<file path="src/rtl/seq_gen_tx_if.sv">
// Bundle of the frame request and serial output signals of seq_gen_tx.
// The master side issues frame requests and watches the serial stream;
// the slave side is the frame generator itself.
interface seq_gen_tx_if #(
   parameter int DATA_W = 8
);
   logic              start;
   logic [DATA_W-1:0] data;
   logic              tx;
   logic              valid;
   logic              busy;
   logic              done;
   logic [2:0]        state;

   modport master (
      output start,
      output data,
      input  tx,
      input  valid,
      input  busy,
      input  done,
      input  state
   );

   modport slave (
      input  start,
      input  data,
      output tx,
      output valid,
      output busy,
      output done,
      output state
   );
endinterface

</file>
<file path="src/rtl/seq_gen_tx.sv">
// Serial frame generator: sync word 1101, then the payload MSB first, then
// an optional even-parity bit, one bit per clock.
// Compile-time option: define SEQ_GEN_PARITY_EN to append the parity bit.
// Every output is registered; the registers hold the bit shown in the current
// cycle, and the combinational block works out the bit for the next cycle.
module seq_gen_tx #(
   parameter int DATA_W = 8
) (
   input  logic         clk,
   input  logic         rst,
   seq_gen_tx_if.slave  bus
);

   localparam int CNT_MAX = (DATA_W > 4) ? DATA_W : 4;
   localparam int CNT_W   = (CNT_MAX > 1) ? $clog2(CNT_MAX) : 1;
   localparam logic [CNT_W-1:0] SYNC_LAST = CNT_W'(3);
   localparam logic [CNT_W-1:0] DATA_LAST = CNT_W'(DATA_W - 1);

   typedef enum logic [2:0] {
      IDLE = 3'd0,
      SYNC = 3'd1,
      DATA = 3'd2,
      PAR  = 3'd3
   } state_t;

   state_t            state_q, state_d;
   logic [CNT_W-1:0]  cnt_q, cnt_d;
   logic [DATA_W-1:0] shreg_q, shreg_d;
   logic              tx_q, tx_d;
   logic              valid_q, valid_d;
   logic              busy_q, busy_d;
   logic              done_q, done_d;
`ifdef SEQ_GEN_PARITY_EN
   logic              parity_q, parity_d;
`endif

   // State, counter, payload and output registers; reset aborts any frame.
   always_ff @(posedge clk or posedge rst) begin
      if (rst) begin
         state_q  <= IDLE;
         cnt_q    <= '0;
         shreg_q  <= '0;
         tx_q     <= 1'b0;
         valid_q  <= 1'b0;
         busy_q   <= 1'b0;
         done_q   <= 1'b0;
`ifdef SEQ_GEN_PARITY_EN
         parity_q <= 1'b0;
`endif
      end else begin
         state_q  <= state_d;
         cnt_q    <= cnt_d;
         shreg_q  <= shreg_d;
         tx_q     <= tx_d;
         valid_q  <= valid_d;
         busy_q   <= busy_d;
         done_q   <= done_d;
`ifdef SEQ_GEN_PARITY_EN
         parity_q <= parity_d;
`endif
      end
   end

   // Next state and the bit to present in the next cycle; the payload is
   // captured only on the accepting edge and consumed MSB first by shifting.
   always_comb begin
      state_d  = state_q;
      cnt_d    = cnt_q;
      shreg_d  = shreg_q;
      tx_d     = 1'b0;
      valid_d  = 1'b0;
      busy_d   = 1'b0;
      done_d   = 1'b0;
`ifdef SEQ_GEN_PARITY_EN
      parity_d = parity_q;
`endif

      case (state_q)
         IDLE: begin
            if (bus.start) begin
               state_d  = SYNC;
               cnt_d    = '0;
               shreg_d  = bus.data;
`ifdef SEQ_GEN_PARITY_EN
               parity_d = ^bus.data;
`endif
               tx_d     = 1'b1;
               valid_d  = 1'b1;
               busy_d   = 1'b1;
            end
         end

         SYNC: begin
            valid_d = 1'b1;
            busy_d  = 1'b1;
            if (cnt_q == SYNC_LAST) begin
               state_d = DATA;
               cnt_d   = '0;
               tx_d    = shreg_q[DATA_W-1];
               shreg_d = shreg_q << 1;
            end else begin
               cnt_d = cnt_q + CNT_W'(1);
               tx_d  = (cnt_q != CNT_W'(1));
            end
         end

         DATA: begin
            if (cnt_q == DATA_LAST) begin
               cnt_d = '0;
`ifdef SEQ_GEN_PARITY_EN
               state_d = PAR;
               tx_d    = parity_q;
               valid_d = 1'b1;
               busy_d  = 1'b1;
`else
               state_d = IDLE;
               done_d  = 1'b1;
`endif
            end else begin
               cnt_d   = cnt_q + CNT_W'(1);
               tx_d    = shreg_q[DATA_W-1];
               shreg_d = shreg_q << 1;
               valid_d = 1'b1;
               busy_d  = 1'b1;
            end
         end

`ifdef SEQ_GEN_PARITY_EN
         PAR: begin
            state_d = IDLE;
            cnt_d   = '0;
            done_d  = 1'b1;
         end
`endif

         default: begin
            state_d = IDLE;
            cnt_d   = '0;
            shreg_d = '0;
         end
      endcase
   end

   assign bus.tx    = tx_q;
   assign bus.valid = valid_q;
   assign bus.busy  = busy_q;
   assign bus.done  = done_q;
   assign bus.state = state_q;

endmodule
</file>
<file path="src/flat_wrapper.sv">
// flat-port wrapper written by rule: the top's interface ports become plain ports
module seq_gen_tx_flat 
#(
   parameter int DATA_W = 8
)
  (clk, rst, bus_start, bus_data, bus_tx, bus_valid, bus_busy, bus_done, bus_state);
  seq_gen_tx_if #(.DATA_W(DATA_W)) bus_i ();
  input  logic clk;
  input  logic rst;
  input wire logic [$bits(bus_i.start)-1:0] bus_start;
  input wire logic [$bits(bus_i.data)-1:0] bus_data;
  output wire logic [$bits(bus_i.tx)-1:0] bus_tx;
  output wire logic [$bits(bus_i.valid)-1:0] bus_valid;
  output wire logic [$bits(bus_i.busy)-1:0] bus_busy;
  output wire logic [$bits(bus_i.done)-1:0] bus_done;
  output wire logic [$bits(bus_i.state)-1:0] bus_state;
  assign bus_i.start = bus_start;
  assign bus_i.data = bus_data;
  assign bus_tx = bus_i.tx;
  assign bus_valid = bus_i.valid;
  assign bus_busy = bus_i.busy;
  assign bus_done = bus_i.done;
  assign bus_state = bus_i.state;
  seq_gen_tx #(.DATA_W(DATA_W)) u_core (.clk(clk), .rst(rst), .bus(bus_i));
endmodule
</file>
<file path="config.mk">
export PLATFORM = asap7
export DESIGN_NAME = seq_gen_tx_flat
export DESIGN_NICKNAME = d
export VERILOG_FILES = /design/src/rtl/seq_gen_tx_if.sv /design/src/rtl/seq_gen_tx.sv /design/src/flat_wrapper.sv
export SDC_FILE = /design/constraint.sdc
export NUM_CORES = 1
export LEC_CHECK = 0
export BUFFER_PORTS_ARGS = -buffer_cell BUFx4_ASAP7_75t_R
export CAP_MARGIN = 0
export CORE_AREA = 1 1 7 7.2
export CORNER = TC
export DETAILED_ROUTE_END_ITERATION = 8
export DIE_AREA = 0 0 8 8.2
export HOLD_SLACK_MARGIN = 12.0
export PLACE_DENSITY = 0.7
export SYNTH_ARGS = -nofsm -noshare
export SYNTH_HDL_FRONTEND = slang
export SYNTH_SLANG_ARGS = --single-unit
</file>
<file path="constraint.sdc">
# times in ps, capacitances in fF
create_clock -name clk -period 530 [get_ports clk]
set_clock_uncertainty 20 [all_clocks]
set_input_delay 26.5 -clock clk [delete_from_list [all_inputs] [get_ports clk]]
set_output_delay 26.5 -clock clk [all_outputs]
set_load 2 [all_outputs]
</file>
## After elaboration in Yosys (flattened, before gate mapping)

Index checks and enable logic that the tools add are counted.

- Flip-flop bits (word level): 17
- Bits of input ports: 11
- Output and inout port bits: 7

- $add $sub $neg: 1
- Equality and inequality tests: 9
- Multiplexer cells: 20
- Reduce and logical (&&, ||, !) cells: 3

Operators with widths:

| kind | count |
|---|---|
| 2-to-1 mux 8 bit | 3 |
| case mux 8 bit (3 select lines) | 1 |
| 2-to-1 mux 3 bit | 6 |
| case mux 3 bit (3 select lines) | 2 |
| equality test 3 x 2 -> 1 bit (second input constant) | 2 |
| 2-to-1 mux 1 bit | 6 |
| case mux 1 bit (3 select lines) | 2 |
| AND reduction 3 bit | 2 |
| != test 2 x 1 -> 1 bit (second input constant) | 2 |
| != test 2 bit (second input constant) | 2 |
| adder 3 x 1 -> 3 bit (second input constant) | 1 |
| equality test 3 x 1 -> 1 bit (second input constant) | 1 |
| equality test 3 bit (second input constant) | 1 |
| logical NOT 3 bit | 1 |
| != test 3 x 1 -> 1 bit (second input constant) | 1 |

## Longest topological paths before layout

Gate-level depths: netlist of the first run.

- Word-level depth: 3
- Depth in mapped cells: 8
- Depth with buffers taken out: 5

## Least setup slack after synthesis of the first run

OpenSTA, ideal clock, no wires.

- Kind: flip-flop to flip-flop
- Start: reg u_core.cnt_q[1]
- End: reg u_core.shreg_q[1]
- Library setup time: 18.8 ps
- Arrival: 235.8 ps
- Setup slack: 255.4 ps
- Cell stages (with the launch flop): 8
- Buffers on the path: 2
- Path through: DFFASRHQNx1 -> OR2x6 -> OA211x2 -> AO21x1 -> BUFx6f -> BUFx12f -> NAND2x1 -> OA21x2

- Word-level cells in the longest chain between the ends: 3
- Elaborated cells between the ends (all ways): 5
- Classes of those cells: eq/ne (4); reduce/logical (1)

RTL lines:

| element | RTL line | RTL |
|---|---|---|
| start: declaration | seq_gen_tx.sv:27 | `logic [CNT_W-1:0] cnt_q, cnt_d;` |
| start signal: assignment | seq_gen_tx.sv:52 | `cnt_q <= cnt_d;` |
| equality test 3 bit or equality test 3 x 2 -> 1 bit (tied branches) | seq_gen_tx.sv:108, seq_gen_tx.sv:96 |  |
| != test 2 bit (no source line) or != test 2 x 1 -> 1 bit (tied branches) | - |  |
| AND reduction 3 bit (no source line) (*) | - |  |
| end signal: assignment | seq_gen_tx.sv:53 | `shreg_q <= shreg_d;` |
| end: declaration | seq_gen_tx.sv:28 | `logic [DATA_W-1:0] shreg_q, shreg_d;` |

Mark *: on every way between the ends. The rest lies on a longest branch, timed or not.
A chain may end at the register's enable or synchronous reset.

## Final worst setup path of the first run

- Start: reg u_core.state_q[0], in the netlist u_core.bus.state[0]
- End: reg u_core.shreg_q[7]

- Word-level cells in the longest chain between the ends: 3
- Elaborated cells between the ends (all ways): 8
- Classes of those cells: eq/ne (5); mux (1); reduce/logical (2)

RTL lines:

| element | RTL line | RTL |
|---|---|---|
| start: declaration | seq_gen_tx.sv:26 | `state_t state_q, state_d;` |
| start signal: assignment | seq_gen_tx.sv:51 | `state_q <= state_d;` |
| equality test 3 x 2 -> 1 bit, or another cell as far along | seq_gen_tx.sv:78 | `case (state_q)` |
| != test 2 bit (no source line) or != test 2 x 1 -> 1 bit (tied branches) | - |  |
| AND reduction 3 bit (no source line) | - |  |

Parallel ways exist; a longest one is shown, timed or not.

==> key figures, run 1 <==
Drt
  • Drt via density: roughly 5.5
  • Routed Antenna Nets: 0
  • Drt first pass iters: 2
  • Final wirelength: between 200 and 250 um
  • Final routed DRC violation total: 0
  • Via count: just over 1000
  • Initial DRC count: 7
  • Drt wl/cell: 1.31 um

Worst setup path
  • Startpoint class of the critical path: register
  • Endpoint class of the critical path: register
  • Largest delay share family, worst path: compound AO/OA/AOI/OAI gates
  • Worst r2r dst: u_core.shreg_q[7]
  • Worst reg-to-reg setup slack: about 160 ps
  • FF-to-FF path depth: 5
  • Crit-path slowest cell: DFFASRHQNx1
  • Critical Path Sink: u_core.shreg_q[7]
  • CP Depth: 5
  • Max stage delay on crit path: 96 ps
  • Worst Path Required: between 500 and 600 ps
  • Arrival @ worst endpoint: approximately 380 ps
  • Critical path, cell by cell: INVx1, OA211x2, AO21x1, NAND2x1, OA21x2
  • Crit path from: u_core.bus.state[0]
  • CP Max Fanout: 15
  • Critical path class: register to register
  • RR Startpoint: u_core.bus.state[0]
  • Buf/Inv on CP: 1

STA
  • Setup_tns: 0 ps
  • RSZ-0062 raised after global routing: no
  • Slew headroom: approximately 59%
  • Minimum clock period: ~370 ps
  • Max Transition Viols Final: 0
  • # setup viols final: 0
  • Final hold violation count: 0
  • Max frequency: about 2.7 GHz
  • Crit share post-route: about 70%
  • Worst Max-Slew Pin Slew: around 130 ps

Synthesis
  • Sequential area share after synthesis: 41.4%
  • Post-Syn Area: around 15 um^2
  • Avg Inst Size Synth: 0.130 um^2
  • Flops & latches, synth: 16
  • Yosys top cell area share: between 40% and 50%
  • Dominant cell type by area after synthesis: DFFASRHQNx1
  • Syn Inst Count: approximately 110
  • Synth warn: 1
  • Yosys cell types: 19
  • Synth area leaders: DFFASRHQNx1 (41%), AO22x1 (8.9%), AO21x1 (7.8%)

Placement
  • Final HPWL DP: between 150 and 200 um
  • DP Area: ~17 um^2
  • Routability Congestion: 0.466
  • IO Port Bufs: 16

Global routing
  • First-pass GRT wire length: about 400 um
  • GRT Total Usage: under 10%
  • Largest net degree at the start of global routing: 17
  • Vias in the first global route: around 950
  • Overflow after GRT: 0

Pwr
  • Max VDD drop: between 3 and 4 mV
  • PnR Total Power: 0.225 mW
  • Pleak: about 11 nW
  • Power per cell area: 12700 nW/um^2

CTS
  • Buffer depth of the longest clock path: 2
  • H-tree Lvls: 1
  • Post_cts resized: 0
  • Inserted Clock Buffers: 3
  • Clk Tree Root Cell: BUFx2
  • CTS tree: done
  • Clock sinks: 16
  • Clock latency on the worst-skew pair: approximately 43 ps
  • Clk pin slew, worst setup/hold paths: about 27 ps

Layout
  • FF+latch area: 6.07 um^2
  • Fillers: just under 200
  • Multi-input gate area in the final layout: around 6.7 um^2
  • Fin area: between 15 and 20 um^2
  • Layout cell share with drive strength beyond 1: between 30% and 40%
  • ANT cells: 0
  • Synth-to-Final Area Change: 21.1%
  • Final net count: between 150 and 200

Floorplan
  • Die Wd: approximately 8 um
  • Area of the die: about 66 um^2
  • Die Ht: 8.20 um
  • Row cnt: 22
  • Ports: 18
  • Initial Util: approximately two fifths
  • Core Box Area: approximately 35 um^2

Job
  • Max-Cap Viols: 0

Hold path
  • Hold WC Path Type: primary input to asynchronous set/reset pin

Status
  • Outcome: complete, no violations
[sequential cells by signal (all words and copies together), names as in the netlist]
| signal | count |
|---|---|
| u_core.bus.state | 2 |
| u_core.bus.valid | 1 |
| u_core.cnt_q | 3 |
| u_core.shreg_q | 8 |
| u_core.bus.done | 1 |
| u_core.bus.tx | 1 |
[cell type report]
| cell class | count | share of cell area, % |
|---|---|---|
| Tap cell | 44 | 7.22 |
| Tie cell | 17 | 4.19 |
| Multi-Input combinational cell | 67 | 37.7 |
| Clock buffer | 3 | 1.23 |
| Sequential cell | 16 | 34.2 |
| Timing Repair Buffer | 20 | 10.8 |
| Inverter | 19 | 4.68 |
[stage by stage]
step	instances	hold slack [ps]	setup WS (ps)	util [%]
after floorplan	128	17.8	255	-
after global placement	179	49.9	166	48.9
after detailed placement	179	49.9	158	48.9
after CTS	186	15.4	155	50.3
after global routing	186	18.3	139	50.3
final	186	13.6	156	50.3
[Yosys cell counts]
master / instances
OA21x2: 9
OR2x6: 1
TIELOx1: 1
AO22x1: 10
NOR2x1: 4
TIEHIx1: 1
AND2x2: 10
NAND2x1: 10
BUFx2: 6
DFFASRHQNx1: 16
OA211x2: 3
BUFx12f: 1
AO32x1: 2
BUFx6f: 2
INVx1: 19
OR3x1: 1
AND3x1: 2
AND4x1: 2
AO21x1: 13
[placed cells by master (no fill, tap or decap)]
cell type,n
TIELOx1,1
NOR2x1,4
AO22x1,10
AO21x1,13
AND4x1,2
INVx1,19
NAND2x1,10
AO32x1,2
AND3x1,2
OA211x2,3
DFFASRHQNx1,16
OR3x1,1
TIEHIx1,16
OA21x2,9
BUFx2,7
AND2x2,10
OR2x6,1
BUFx4,16
[logic make-up (layout without fill, tap and decap cells)]
logic type / after synthesis / in the layout / synth area share, %
AND/OR/NAND/NOR: 30 / 30 / 18.7
other: 2 / 17 / 0.596
flip-flops: 16 / 16 / 41.4
buffers and inverters: 28 / 42 / 12.4
AO/OA/AOI/OAI: 37 / 37 / 26.9
[per-layer routing]
| metal | wire (um) | up-vias | GRT usage [%] |
|---|---|---|---|
| M7 | 0 | - | 0 |
| M6 | 0 | 0 | 0 |
| M5 | 14 | 0 | 2.38 |
| M4 | 23 | 16 | 1.66 |
| M3 | 119 | 62 | 9.73 |
| M2 | 86 | 533 | 9.55 |
| M1 | - | 411 | - |
[worst min path at each step]
| stage | from | end | cells past startpoint |
|---|---|---|---|
| 6_report | rst | u_core.bus.valid | 3 |
| 5_1_grt | rst | u_core.bus.valid | 3 |
| 4_1_cts | rst | u_core.bus.valid | 3 |
| 3_5_place_dp | rst | u_core.bus.valid | 2 |
| 3_3_place_gp | rst | u_core.bus.valid | 2 |
| 2_1_floorplan | rst | u_core.bus.done | 1 |
[power breakdown]
| part | total [mW] | internal (mW) | switching (mW) |
|---|---|---|---|
| combinational | 0.130 | 0.0736 | 0.0563 |
| sequential | 0.0786 | 0.0588 | 0.0198 |
| clock | 0.0165 | 0.00590 | 0.0106 |
| total | 0.225 | 0.138 | 0.0866 |
[tightest hold or removal path: stages]
cell and delay, ps:
BUFx2 15, BUFx4 24, INVx1 52
[repair_timing]
action	in CTS	in global routing
hold buffers	4	0
endpoints found under the hold margin	18	0
setup buffers	0	0
Note: power is estimated with default switching activity, not from simulation.
==> run 2: changes to the inputs <==
--- a/config.mk
+++ b/config.mk
@@ -12,7 +12,7 @@
 export DETAILED_ROUTE_END_ITERATION = 8
 export DIE_AREA = 0 0 8 8.2
 export HOLD_SLACK_MARGIN = 12.0
-export PLACE_DENSITY = 0.7
+export PLACE_DENSITY = 0.72
 export SYNTH_ARGS = -nofsm -noshare
 export SYNTH_HDL_FRONTEND = slang
 export SYNTH_SLANG_ARGS = --single-unit
==> constraint.sdc (replaced) <==
# times in ps, capacitances in fF
create_clock -name clk -period 330 [get_ports clk]
set_clock_uncertainty 20 [all_clocks]
set_input_delay 16.5 -clock clk [delete_from_list [all_inputs] [get_ports clk]]
set_output_delay 16.5 -clock clk [all_outputs]
set_load 2 [all_outputs]
==> run 2 against run 1 <==
Effect of this change:
- combinational power is 78% higher
- global-route usage is 0.55 points higher
- sequential share of layout area down 1.4 points
- critical path type unchanged
- largest cell class unchanged
- highest routed layer unchanged
==> key figures, run 2 (synthesized netlist as in run 1, its figures left out) <==
Status
  • Outcome: complete, no violations (unchanged)

Floorplan
  • Die Ht: 8.20 um (unchanged)
  • Area of the die: 65.6 um^2 (unchanged)
  • Die Wd: 8 um (unchanged)
  • Core Box Area: 35.3 um^2 (unchanged)
  • Initial Util: 41.6% (unchanged)
  • Row cnt: 22 (unchanged)
  • Ports: 18 (unchanged)

Worst setup path
  • Worst Path Required: 338 ps (was 537 ps)
  • Startpoint class of the critical path: register (unchanged)
  • FF-to-FF path depth: 5 (unchanged)
  • Critical path class: register to register (unchanged)
  • Arrival @ worst endpoint: 312 ps (was 380 ps)
  • CP Max Fanout: 15 (unchanged)
  • Endpoint class of the critical path: register (unchanged)

Layout
  • Fillers: 205 (was 196)
  • Commonest non-fill, non-tap cell in the layout: INVx1 (unchanged)
  • Max FFs per register: 8 (unchanged)
  • Final net count: 162 (was 155)
  • Layout cell share with drive strength beyond 1: 36.0% (was 32.4%)
  • Largest register by flop count: u_core.shreg_q (unchanged)
  • Commonest non-fill, non-tap cells in the layout: INVx1 (19), BUFx4 (16), DFFASRHQNx1 (16), TIEHIx1 (16), AO21x1 (13) (unchanged)
  • Synth-to-Final Area Change: 26.1% (was 21.1%)
  • ANT cells: 0 (unchanged)

STA
  • Slew headroom: 58.1% (was 59.1%)
  • # setup viols final: 0 (unchanged)
  • RSZ-0062 raised after global routing: no (unchanged)
  • Minimum clock period: 304 ps (was 374 ps)
  • Setup_tns: 0 ps (unchanged)
  • Max frequency: 3.29 GHz (was 2.68 GHz)
  • Worst Max-Slew Pin Slew: 134 ps (was 131 ps)
  • Final WS setup: 26.2 ps (was 156 ps)
  • Max Transition Viols Final: 0 (unchanged)
  • Crit share post-route: 92.0% (was 70.5%)
  • Hold slack: 15.0 ps (was 13.6 ps)
  • Final hold violation count: 0 (unchanged)

CTS
  • H-tree Lvls: 1 (unchanged)
  • Clock latency on the worst-skew pair: 45 ps (was 43 ps)
  • Clk Tree Root Cell: BUFx2 (unchanged)
  • Clk pin slew, worst setup/hold paths: 30 ps (was 27 ps)
  • Clock sinks: 16 (unchanged)
  • Setup Buffers After CTS: 0 (unchanged)
  • CTS tree: done (unchanged)
  • Buffer depth of the longest clock path: 2 (unchanged)
  • Inserted Clock Buffers: 3 (unchanged)

Drt
  • Routed Antenna Nets: 0 (unchanged)
  • Drt first pass iters: 3 (was 2)
  • Initial DRC count: 19 (was 7)
  • Via count: 1061 (was 1022)
  • Final wirelength: 267 um (was 243 um)
  • Drt via density: 5.47 (was 5.49)
  • Drt wl/cell: 1.38 um (was 1.31 um)
  • Final routed DRC violation total: 0 (unchanged)

Placement
  • IO Port Bufs: 16 (unchanged)
  • Routability Congestion: 0.461 (was 0.466)
  • Setup WS pre-CTS: 30.6 ps (was 158 ps)
  • Final HPWL DP: 203 um (was 194 um)

Pwr
  • PnR Total Power: 0.387 mW (was 0.225 mW)
  • Max VDD drop: 4.47 mV (was 3.13 mV)
  • Pleak: 12.4 nW (was 11.4 nW)
  • Power per cell area: 20900 nW/um^2 (was 12700 nW/um^2)

Hold path
  • Hold Path Cell Cnt: 6
  • Hold WC Path Type: primary input to register (was primary input to asynchronous set/reset pin)

Global routing
  • Largest net degree at the start of global routing: 17 (unchanged)
  • Overflow after GRT: 0 (unchanged)
  • Vias in the first global route: 1092 (was 948)
  • First-pass GRT wire length: 445 um (was 400 um)
  • GRT Total Usage: 5.30% (was 4.75%)

Job
  • Max-Cap Viols: 0 (unchanged)
## run 2: cell types whose count changed in the layout (fill, tap and decap cells not counted), sizes merged
| cell | delta |
|---|---|
| BUF | +8 |
## run 2: worst paths after layout
kind	to	startpoint	slack, ps
hold reg to reg	u_core.shreg_q[1]	u_core.shreg_q[1]	51
setup / recovery	u_core.shreg_q[3]	u_core.cnt_q[1]	26
max in group asynchronous	u_core.shreg_q[2]	rst	242
hold / removal	u_core.cnt_q[1]	bus_start	15
setup reg to reg	u_core.shreg_q[3]	u_core.cnt_q[1]	26
min in group asynchronous	u_core.bus.valid	rst	20
## run 2: critical path, cell delays in order, from the launching register on
cell         delay [ps]
DFFASRHQNx1          82
OR2x6                37
OA211x2              32
AO21x1               63
NAND2x1              26
OA21x2               25
## run 2: area by class of cell
type / instances / area, um^2 / share of cell area, %
clock buffers: 4 / 0.394 / 2.13
inverters: 19 / 0.831 / 4.49
multi-input cells: 67 / 6.69 / 36.2
flip-flops and latches: 16 / 6.07 / 32.8
well taps: 44 / 1.28 / 6.93
tie cells: 17 / 0.744 / 4.02
repair buffers: 27 / 2.49 / 13.5
## run 2: power by group
| group | leakage (nW) | total [mW] | internal (mW) | switching, mW |
|---|---|---|---|---|
| logic | 9.15 | 0.232 | 0.128 | 0.104 |
| registers | 2.79 | 0.117 | 0.0944 | 0.0226 |
| clock network | 0.443 | 0.0385 | 0.0195 | 0.0190 |
| total | 12.4 | 0.387 | 0.241 | 0.146 |
## run 2: timing repair
item | CTS | global route
endpoints found under the hold margin | 18 | 0
gates resized for setup | 0 | 0
hold buffers | 7 | 0
## run 2: stage by stage
| step | instances | area (um^2) | util (%) |
|---|---|---|---|
| after floorplan | 128 | 15.3 | - |
| after global placement | 183 | 17.6 | 49.9 |
| after detailed placement | 183 | 17.6 | 49.9 |
| after CTS | 194 | 18.5 | 52.4 |
| after global routing | 194 | 18.5 | 52.4 |
| final | 194 | 18.5 | 52.4 |
## run 2: metal layers
metal  routed length, um  up-vias  track usage (%)  share of wire, %
M7                     0        -                0                 0
M6                     0        0                0                 0
M5                    18        0             3.50               6.7
M4                    10       14            0.553               3.7
M3                   143       42             11.8                54
M2                    94      579             10.1                35
M1                     -      426                -                 -
==> run 3: changes to the inputs <==
--- a/config.mk
+++ b/config.mk
@@ -7,10 +7,10 @@
 export LEC_CHECK = 0
 export BUFFER_PORTS_ARGS = -buffer_cell BUFx4_ASAP7_75t_R
 export CAP_MARGIN = 0
-export CORE_AREA = 1 1 7 7.2
+export CORE_AREA = 1 1 6.7 7.5
 export CORNER = TC
 export DETAILED_ROUTE_END_ITERATION = 8
-export DIE_AREA = 0 0 8 8.2
+export DIE_AREA = 0 0 7.7 8.5
 export HOLD_SLACK_MARGIN = 12.0
 export PLACE_DENSITY = 0.72
 export SYNTH_ARGS = -nofsm -noshare
==> run 3 against run 2 <==
Effect of this change:
- first-iteration DRC count down 26%
- highest routed layer unchanged
- power up 0.69%
- cell area up 0.79%
- global-route usage about the same
- die area down 0.23%
- wire length down 2.2%
- worst setup slack worse by 5.3 ps
- via count up 2.4%
- non-clock buffer count up 1
==> key figures, run 3 (synthesized netlist as in run 1, its figures left out) <==
Status
  • Outcome: complete, no violations (unchanged)

STA
  • Minimum clock period: 309 ps (was 304 ps)
  • Final hold violation count: 0 (unchanged)
  • RSZ-0062 raised after global routing: no (unchanged)
  • Worst Max-Slew Pin Slew: 138 ps (was 134 ps)
  • Final WS setup: 20.9 ps (was 26.2 ps)
  • # setup viols final: 0 (unchanged)
  • Max frequency: 3.24 GHz (was 3.29 GHz)
  • Setup_tns: 0 ps (unchanged)
  • Max Transition Viols Final: 0 (unchanged)
  • Crit share post-route: 93.7% (was 92.0%)
  • Slew headroom: 57.0% (was 58.1%)

Worst setup path
  • RR Startpoint: u_core.cnt_q[1] (unchanged)
  • Endpoint class of the critical path: register (unchanged)
  • Startpoint class of the critical path: register (unchanged)
  • Critical Path Sink: u_core.shreg_q[0] (was u_core.shreg_q[3])
  • Arrival @ worst endpoint: 332 ps (was 312 ps)
  • Worst reg-to-reg setup slack: 21 ps (was 26 ps)
  • Critical path class: register to register (unchanged)
  • Worst Path Required: 353 ps (was 338 ps)
  • FF-to-FF path depth: 6 (was 5)
  • CP Max Fanout: 12 (was 15)
  • Worst r2r dst: u_core.shreg_q[0] (was u_core.shreg_q[3])
  • Crit path from: u_core.cnt_q[1] (unchanged)

Global routing
  • Overflow after GRT: 0 (unchanged)
  • GRT Total Usage: 5.35% (was 5.30%)
  • Vias in the first global route: 1076 (was 1092)
  • Largest net degree at the start of global routing: 17 (unchanged)
  • First-pass GRT wire length: 445 um (unchanged)

CTS
  • Clk pin slew, worst setup/hold paths: 28 ps (was 30 ps)
  • Clock sinks: 16 (unchanged)
  • Setup Buffers After CTS: 0 (unchanged)
  • Buffer depth of the longest clock path: 2 (unchanged)
  • Inserted Clock Buffers: 3 (unchanged)
  • H-tree Lvls: 1 (unchanged)
  • Post_cts resized: 0 (unchanged)
  • CTS tree: done (unchanged)
  • Clk Tree Root Cell: BUFx2 (unchanged)
  • Hold buffer count at cts: 7 (unchanged)
  • Clock latency on the worst-skew pair: 44 ps (was 45 ps)

Layout
  • Synth-to-Final Area Change: 27.1% (was 26.1%)
  • Final net count: 163 (was 162)
  • Largest register by flop count: u_core.shreg_q (unchanged)
  • ANT cells: 0 (unchanged)
  • Max FFs per register: 8 (unchanged)
  • Layout cell share with drive strength beyond 1: 36.4% (was 36.0%)
  • Commonest non-fill, non-tap cell in the layout: INVx1 (unchanged)
  • Fin area: 18.6 um^2 (was 18.5 um^2)
  • Finished Layout Cells: 197 (was 194)
  • Commonest non-fill, non-tap cells in the layout: INVx1 (19), BUFx4 (16), DFFASRHQNx1 (16), TIEHIx1 (16), AO21x1 (13) (unchanged)

Drt
  • Initial DRC count: 14 (was 19)
  • Drt via density: 5.51 (was 5.47)
  • Drt wl/cell: 1.32 um (was 1.38 um)
  • Final routed DRC violation total: 0 (unchanged)
  • Drt first pass iters: 2 (was 3)
  • Final wirelength: 261 um (was 267 um)
  • Via count: 1086 (was 1061)
  • Routed Antenna Nets: 0 (unchanged)

Pwr
  • Max VDD drop: 9.92 mV (was 4.47 mV)
  • Power per cell area: 20900 nW/um^2 (about the same)
  • Pleak: 12.5 nW (was 12.4 nW)

Hold path
  • Hold WC Path Type: primary input to register (unchanged)

Placement
  • Setup WS pre-CTS: 39.0 ps (was 30.6 ps)
  • Placed cells: 186 (was 183)
  • Routability Congestion: 0.458 (was 0.461)
  • IO Port Bufs: 16 (unchanged)
  • Final HPWL DP: 203 um (about the same)
  • DP Area: 17.7 um^2 (was 17.6 um^2)

Floorplan
  • Ports: 18 (unchanged)
  • Core Box Area: 35.2 um^2 (was 35.3 um^2)
  • Die Wd: 7.70 um (was 8 um)
  • Area of the die: 65.5 um^2 (was 65.6 um^2)
  • Initial Util: 41.7% (was 41.6%)
  • Row cnt: 23 (was 22)
  • Die Ht: 8.50 um (was 8.20 um)

Job
  • Max-Cap Viols: 0 (unchanged)
-- run 3: changes by cell type in the layout (fill, tap and decap cells not counted) --
cell	before	now
BUFx3	4	5
-- run 3: how the worst min path moves through the flow --
stage,start,endpoint,slack [ps],depth (start not counted)
after detailed placement,rst,u_core.bus.valid,41,2
after global placement,rst,u_core.bus.done,39,2
after CTS,bus_start,u_core.cnt_q[1],16,6
after global routing,bus_start,u_core.cnt_q[1],17,6
after floorplan,rst,u_core.bus.done,8,1
final,bus_start,u_core.cnt_q[1],16,6
-- run 3: power breakdown --
group / internal (mW) / total [mW] / switching, mW
Clock: 0.0195 / 0.0379 / 0.0184
Combinational: 0.131 / 0.234 / 0.103
Sequential: 0.0944 / 0.118 / 0.0232
Total: 0.245 / 0.390 / 0.145
-- run 3: final cells by class --
class,instances,area [um^2]
Clock buffer,4,0.394
Fill cell,198,16.6
Inverter,19,0.831
Multi-Input combinational cell,67,6.69
Sequential cell,16,6.07
Tap cell,46,1.34
Tie cell,17,0.744
Timing Repair Buffer,28,2.58
-- run 3: critical path: stages, from the launching register on --
cell and delay (ps):
DFFASRHQNx1 82, OR2x6 37, OA211x2 31, AO21x1 57
BUFx3 39, AO21x1 21, BUFx2 18
-- run 3: metrics by stage --
step	hold WS, ps	power (mW)	util [%]
finish	16.2	0.390	53.0
global route	17.1	0.405	53.0
CTS	16.3	0.392	53.0
detailed placement	41.1	0.351	50.4
global placement	39.1	0.346	50.4
floorplan	7.83	0.335	-
-- run 3: layer usage --
metal,wire (um),part of all wire (%),up-vias,track usage (%)
M7,0,0,-,0
M6,0,0,0,0
M5,14,5.4,0,2.33
M4,18,6.9,14,1.66
M3,137,52,44,11.7
M2,90,34,600,10.2
M1,-,-,428,-
